## config.mk

```make
export PLATFORM = ihp-sg13g2
export DESIGN_NAME = encoder_top
export DESIGN_NICKNAME = d
export VERILOG_FILES = /design/src/rtl/encoder_top.sv
export SDC_FILE = /design/constraint.sdc
export NUM_CORES = 1
export LEC_CHECK = 0
export ABC_AREA = 0
export CAP_MARGIN = 10
export CORE_AREA = 20 20 83 86
export CTS_CLUSTER_DIAMETER = 150
export CTS_CLUSTER_SIZE = 7
export DETAILED_ROUTE_END_ITERATION = 10
export DIE_AREA = 0 0 103 106
export DONT_BUFFER_PORTS = 1
export GPL_ROUTABILITY_DRIVEN = 0
export GPL_TIMING_DRIVEN = 1
export HOLD_SLACK_MARGIN = 0.02
export SYNTH_ARGS = -nofsm -noshare
export SYNTH_HDL_FRONTEND = slang
export SYNTH_SLANG_ARGS = --single-unit
```

## constraint.sdc

```tcl
create_clock -name clk -period 0.8 [get_ports clk]
set_input_delay 0.16 -clock clk [delete_from_list [all_inputs] [get_ports clk]]
set_output_delay 0.16 -clock clk [all_outputs]
set_load 0.01 [all_outputs]
```

## src/rtl/encoder_top.sv

```systemverilog
// encoder_top: registered bank of six independent binary encoders.
// The plain and priority 4-to-2 encoders each come in two twins
// (case-style and if/else-style) whose outputs must always agree.
// Every output is registered and cleared by the asynchronous reset.
module encoder_top (
  input  logic       clk,
  input  logic       rst_n,
  input  logic [7:0] in_8_to_3,
  input  logic [3:0] in_4_to_2,
  input  logic [3:0] in_priority_4_to_2,
  input  logic [7:0] in_priority_8_to_3,
  output logic [2:0] out_8_to_3,
  output logic [1:0] out_4_to_2_case,
  output logic [1:0] out_4_to_2_if_else,
  output logic [1:0] out_priority_4_to_2_case,
  output logic [1:0] out_priority_4_to_2_if_else,
  output logic [2:0] out_priority_8_to_3
);

  logic [2:0] enc_8_to_3;
  logic [1:0] enc_4_to_2_case;
  logic [1:0] enc_4_to_2_if_else;
  logic [1:0] enc_priority_4_to_2_case;
  logic [1:0] enc_priority_4_to_2_if_else;
  logic [2:0] enc_priority_8_to_3;

  // Plain 8-to-3: only an exactly one-hot input yields a nonzero index
  always_comb begin
    enc_8_to_3 = 3'd0;
    case (in_8_to_3)
      8'h01:   enc_8_to_3 = 3'd0;
      8'h02:   enc_8_to_3 = 3'd1;
      8'h04:   enc_8_to_3 = 3'd2;
      8'h08:   enc_8_to_3 = 3'd3;
      8'h10:   enc_8_to_3 = 3'd4;
      8'h20:   enc_8_to_3 = 3'd5;
      8'h40:   enc_8_to_3 = 3'd6;
      8'h80:   enc_8_to_3 = 3'd7;
      default: enc_8_to_3 = 3'd0;
    endcase
  end

  // Plain 4-to-2, case twin: full case, anything non-one-hot maps to 0
  always_comb begin
    enc_4_to_2_case = 2'd0;
    case (in_4_to_2)
      4'b0001: enc_4_to_2_case = 2'd0;
      4'b0010: enc_4_to_2_case = 2'd1;
      4'b0100: enc_4_to_2_case = 2'd2;
      4'b1000: enc_4_to_2_case = 2'd3;
      default: enc_4_to_2_case = 2'd0;
    endcase
  end

  // Plain 4-to-2, if/else twin: equality-compare chain
  always_comb begin
    enc_4_to_2_if_else = 2'd0;
    if (in_4_to_2 == 4'b0001)      enc_4_to_2_if_else = 2'd0;
    else if (in_4_to_2 == 4'b0010) enc_4_to_2_if_else = 2'd1;
    else if (in_4_to_2 == 4'b0100) enc_4_to_2_if_else = 2'd2;
    else if (in_4_to_2 == 4'b1000) enc_4_to_2_if_else = 2'd3;
    else                           enc_4_to_2_if_else = 2'd0;
  end

  // Priority 4-to-2, case twin: wildcard match, bit 3 wins
  always_comb begin
    enc_priority_4_to_2_case = 2'd0;
    casez (in_priority_4_to_2)
      4'b1???: enc_priority_4_to_2_case = 2'd3;
      4'b01??: enc_priority_4_to_2_case = 2'd2;
      4'b001?: enc_priority_4_to_2_case = 2'd1;
      default: enc_priority_4_to_2_case = 2'd0;
    endcase
  end

  // Priority 4-to-2, if/else twin: test bit 3 first, down to bit 0
  always_comb begin
    enc_priority_4_to_2_if_else = 2'd0;
    if (in_priority_4_to_2[3])      enc_priority_4_to_2_if_else = 2'd3;
    else if (in_priority_4_to_2[2]) enc_priority_4_to_2_if_else = 2'd2;
    else if (in_priority_4_to_2[1]) enc_priority_4_to_2_if_else = 2'd1;
    else                            enc_priority_4_to_2_if_else = 2'd0;
  end

  // Priority 8-to-3: ascending scan so the highest set bit is written last
  always_comb begin
    enc_priority_8_to_3 = 3'd0;
    for (int i = 0; i < 8; i++) begin
      if (in_priority_8_to_3[i]) enc_priority_8_to_3 = 3'(i);
    end
  end

  // Output registers: one-cycle latency, cleared immediately by reset
  always_ff @(posedge clk or negedge rst_n) begin
    if (!rst_n) begin
      out_8_to_3                  <= 3'd0;
      out_4_to_2_case             <= 2'd0;
      out_4_to_2_if_else          <= 2'd0;
      out_priority_4_to_2_case    <= 2'd0;
      out_priority_4_to_2_if_else <= 2'd0;
      out_priority_8_to_3         <= 3'd0;
    end else begin
      out_8_to_3                  <= enc_8_to_3;
      out_4_to_2_case             <= enc_4_to_2_case;
      out_4_to_2_if_else          <= enc_4_to_2_if_else;
      out_priority_4_to_2_case    <= enc_priority_4_to_2_case;
      out_priority_4_to_2_if_else <= enc_priority_4_to_2_if_else;
      out_priority_8_to_3         <= enc_priority_8_to_3;
    end
  end

endmodule

```

==> impl_metrics.yaml, run 1 <==
status:
  status: "completed"
logic_synthesis:
  ys_seq_elements: 10
  syn_avg_cell_area_um2: 17.5
  synth.net_count: 79
  ys_types: 19
  synth.yosys.seq_area_share_pct: 52.9
  ys_warn_count: 1
  synthCells: 53
  syn_area_um2: 925
routing:
  route.detailed.drc: 0
  antenna_violating_nets_post_route: 0
  avgViaCountPerCell: 6.69
  drt_iter0_markers: 18
  via_count: 348
  firstDrtPassIters: 3
  routedWlPerCell_um: 36.5
  wirelength_um: 1900
sta:
  tns_ns: 0
  min_period_ns: 0.554
  setup_slack_ns: 0.246
  tightestPinTransition_ns: 0.150
  drv_fanout: 0
  drv_slew: 0
  relSlewSlack_pct: 94.0
  hold_viol_final: 0
  period_share_pct: 69.2
  clock.fmax_ghz: 1.81
  finalSetupViolCount: 0
  rsz0062_at_grt: "no"
clock_network:
  cts_max_level: 1
  cts_buffers: 3
  cts_root_buf: "buf_2"
  path_clk_slew_ns: 0.05
  cts_setup_buffers: 0
  cts_sinks: 10
  cts_resized: 0
  postCtsHoldBufs: 0
  cts_buffer_depth: 2
  cts_tree: "done"
placement:
  post-place-ws_ns: 0.134
  placed_area_um2: 896
  dp.cells: 49
  io_buffers: 0
final_layout:
  layout.nets: 80
  design_area_um2: 924
  area_delta_synth_final_pct: -0.196
  final_common_cell: "dfrbpq_1"
  layout_common_cells: "10 x dfrbpq_1, 7 x o21ai_1, 6 x nor2_1, 4 x inv_1, 4 x xnor2_1"
  layout-drive-gt1-share_pct: 9.62
  instances_no_fill: 52
  n_antenna_cell: 0
floorplanning:
  die_area_um2: 10900
  die_x_um: 103
  row_count: 16
  initial_core_util_pct: 24.5
  core-area_um2: 3770
  tapCellCount: 0
  ioPinCount: 40
  die_h_um: 106
setup_path:
  cp-startpoint: "out_4_to_2_if_else[0]$_DFF_PN0_"
  critPathKind: "reg2out"
  path_max_fanout: 2
  critPathArrivalTime_ns: 0.39
  cp-end-kind: "output port"
  crit_end: "out_4_to_2_case[0]"
  path_depth: 0
  cp.required_ns: 0.64
  critical_path.startpoint_type: "flop"
power:
  total_power_mw: 0.900
  leakagePower_nw: 179
  power_density_nw_per_um2: 974
  ir_worst_vdd_mv: 1.86
grt:
  grt_pass1_wl_um: 2700
  grt_pass1_vias: 356
  grt_max_degree: 11
  track_usage_pct: 2.49
  grt_overflow: 0
  antenna_found_initial: 0
worst_hold_path:
  hp-class: "in2reg"
job:
  maxCapViolations: 0
-- how the worst min path moves through the flow --
stage                  from                      endpoint  slack, ns  cells after the start
2_1_floorplan  in_8_to_3[6]       out_8_to_3[0]$_DFF_PN0_       0.22                      1
3_3_place_gp   in_4_to_2[0]  out_4_to_2_case[1]$_DFF_PN0_       0.22                      1
3_5_place_dp   in_4_to_2[0]  out_4_to_2_case[1]$_DFF_PN0_       0.22                      1
4_1_cts        in_4_to_2[0]  out_4_to_2_case[1]$_DFF_PN0_       0.05                      1
5_1_grt        in_4_to_2[0]  out_4_to_2_case[1]$_DFF_PN0_       0.04                      1
6_report       in_4_to_2[0]  out_4_to_2_case[1]$_DFF_PN0_       0.06                      1
-- metal layers --
metal / wire length [um] / vias up / track usage, %
Metal1: - / 183 / -
Metal2: 854 / 165 / 5.56
Metal3: 1040 / 0 / 4.54
Metal4: 0 / 0 / 0
Metal5: 0 / - / 0
-- sequential cells by signal (all words and copies together) (netlist names) --
register                  flops
out_4_to_2_if_else            1
out_priority_8_to_3           3
out_4_to_2_case               1
out_8_to_3                    3
out_priority_4_to_2_case      2
-- Yosys cell counts --
master | instances | area, um2
nand4_1 | 1 | 10.9
buf_1 | 4 | 29.0
nand2b_1 | 2 | 18.1
xor2_1 | 2 | 29.0
inv_1 | 4 | 21.8
or3_1 | 1 | 12.7
or4_1 | 1 | 14.5
a21o_1 | 1 | 12.7
nor4_2 | 2 | 43.5
nor2_1 | 6 | 43.5
nor3_1 | 3 | 27.2
and2_1 | 1 | 9.07
a21oi_1 | 1 | 9.07
nand3b_1 | 1 | 12.7
o21ai_1 | 7 | 63.5
or2_1 | 1 | 9.07
dfrbpq_1 | 10 | 490
xnor2_1 | 4 | 58.1
a22oi_1 | 1 | 10.8
-- cell families (layout without fill, tap and decap cells) --
kind of cell,after synthesis,in the layout,synth area share (%)
AND/OR/NAND/NOR,19,19,21.8
flip-flops,10,10,52.9
buffers and inverters,8,7,5.49
AO/OA/AOI/OAI,10,10,10.4
XOR/XNOR,6,6,9.41
-- metrics by stage --
step | util (%) | hold WS (ns)
2_1_floorplan | - | 0.216
3_3_place_gp | 23.8 | 0.223
3_5_place_dp | 23.8 | 0.224
4_1_cts | 24.5 | 0.0550
5_1_grt | 24.5 | 0.0415
6_report | 24.5 | 0.0580
-- layout make-up --
| class | instances | area (um2) |
|---|---|---|
| Fill cell | 266 | 2850 |
| Clock buffer | 3 | 27.2 |
| Multi-Input combinational cell | 35 | 385 |
| Inverter | 4 | 21.8 |
| Sequential cell | 10 | 490 |
-- power breakdown --
group	internal (mW)	switching, mW
combinational	0.0260	0.0168
sequential	0.676	0.0133
clock	0.0744	0.0933
total	0.776	0.123
No activity file was read; power rests on OpenSTA's default activity.
==> run 2, diff against run 1 <==
- ABC_AREA: 0 -> 1
==> impl_metrics.yaml, run 2 <==
status:
  status: "completed"
final_layout:
  final_common_cell: "inv_1"
  area_delta_synth_final_pct: -0.182
  n_antenna_cell: 0
  n_fill_cell: 269
  layout.nets: 101
  reg_top3: "out_8_to_3 (3), out_priority_8_to_3 (3), out_priority_4_to_2_case (2)"
  design_area_um2: 994
  layout-drive-gt1-share_pct: 11.0
  layout_common_cells: "13 x inv_1, 12 x nand2_1, 10 x dfrbpq_1, 9 x nor2_1, 8 x nand3_1"
worst_hold_path:
  hp-class: "in2async"
routing:
  drt_iter0_markers: 16
  avgViaCountPerCell: 5.53
  firstDrtPassIters: 4
  via_count: 404
  route.detailed.drc: 0
  antenna_violating_nets_post_route: 0
  routedWlPerCell_um: 26.7
  wirelength_um: 1950
floorplanning:
  ioPinCount: 40
  die_h_um: 106
  die_area_um2: 10900
  tapCellCount: 0
  die_x_um: 103
  initial_core_util_pct: 26.4
  core-area_um2: 3770
  row_count: 16
logic_synthesis:
  syn_avg_cell_area_um2: 13.5
  ys_top_cells_by_area: "dfrbpq_1 49%, nand2_1 8.7%, nand3_1 7.3%, inv_1 7.1%, nor2_1 6.6%"
  synth.net_count: 100
  ys_warn_count: 1
  yosysMostFrequentCell: "inv_1"
  ys_top_cells_by_count: "13 x inv_1, 12 x nand2_1, 10 x dfrbpq_1"
  synthCells: 74
  synth_top_area_cell: "dfrbpq_1"
  ys_types: 14
  netlist.area_leader.share_pct: 49.2
  ys.flop_type: "dfrbpq_1"
  ys_seq_elements: 10
  synth.yosys.seq_area_share_pct: 49.2
  syn_area_um2: 996
power:
  total_power_mw: 0.902
  leakagePower_nw: 175
  power_density_nw_per_um2: 907
  ir_worst_vdd_mv: 2.58
setup_path:
  critical_path.startpoint_type: "flop"
  critPathKind: "reg2out"
  path_max_fanout: 2
  cp.required_ns: 0.64
  cp-end-kind: "output port"
  critPathArrivalTime_ns: 0.39
grt:
  grt_pass1_vias: 458
  track_usage_pct: 2.69
  metal2_usage_pct: 5.20
  grt_max_degree: 11
  antenna_found_initial: 0
  grt-busiest-layer: "Metal3"
  use_metal3_pct: 5.43
  groute.layer.metal4.usage_pct: 0.0460
  grt_pass1_wl_um: 3060
  grt_overflow: 0
sta:
  period_share_pct: 69.0
  setup_slack_ns: 0.248
  hold_viol_final: 0
  rsz0062_at_grt: "no"
  drv_slew: 0
  relSlewSlack_pct: 95.9
  clock.fmax_ghz: 1.81
  tightestPinTransition_ns: 0.103
  finalSetupViolCount: 0
  min_period_ns: 0.552
  drv_fanout: 0
  tns_ns: 0
clock_network:
  path_clk_slew_ns: 0.05
  cts_buffer_depth: 2
  cts_sinks: 10
  cts_buffers: 3
  cts_tree: "done"
  cts_max_level: 1
  cts_resized: 0
  cts_setup_buffers: 0
  cts_root_buf: "buf_2"
  postCtsHoldBufs: 0
placement:
  placed_area_um2: 967
  post-dp-hpwl_um: 1760
  post-place-ws_ns: 0.178
  io_buffers: 0
job:
  maxCapViolations: 0
## run 2: report_power, final
group          total (mW)  internal (mW)  switching, mW
registers           0.689          0.675         0.0136
clock network       0.165         0.0743         0.0906
logic              0.0482         0.0211         0.0271
total               0.902          0.771          0.131
## run 2: kinds of logic after synthesis
kind of cell           after synthesis  share of synthesized area [%]
AND/OR/NAND/NOR                     39                           32.6
flip-flops                          10                           49.2
AO/OA/AOI/OAI                        7                           6.74
XOR/XNOR                             1                           1.46
buffers and inverters               17                           10.0
## run 2: metal layers
layer   routed length (um)  part of all wire [%]
Metal5                   0                     0
Metal4                   3                  0.15
Metal3                1240                    64
Metal2                 700                    36
## run 2: worst max-delay path by stage
stage | start | to | slack, ns | depth (start not counted)
final | out_priority_4_to_2_case[0]$_DFF_PN0_ | out_priority_4_to_2_if_else[0] | 0.25 | 0
after global routing | out_priority_4_to_2_case[0]$_DFF_PN0_ | out_priority_4_to_2_if_else[0] | 0.22 | 0
after CTS | out_priority_4_to_2_case[0]$_DFF_PN0_ | out_priority_4_to_2_if_else[0] | 0.24 | 0
after detailed placement | in_8_to_3[2] | out_8_to_3[2]$_DFF_PN0_ | 0.18 | 5
after global placement | in_8_to_3[2] | out_8_to_3[2]$_DFF_PN0_ | 0.18 | 5
after floorplan | in_8_to_3[2] | out_8_to_3[2]$_DFF_PN0_ | 0.21 | 5
## run 2: layout make-up
class | instances | area, um2 | area share, %
flip-flops and latches | 10 | 490 | 49.3
multi-input cells | 47 | 406 | 40.9
inverters | 13 | 70.8 | 7.12
clock buffers | 3 | 27.2 | 2.74
## run 2: per-stage QoR
stage	utilization [%]	hold slack (ns)	std cells
6_report	26.3	0.0968	73
5_1_grt	26.3	0.0875	73
4_1_cts	26.3	0.0958	73
3_5_place_dp	25.6	0.262	70
3_3_place_gp	25.6	0.261	70
2_1_floorplan	-	0.257	74
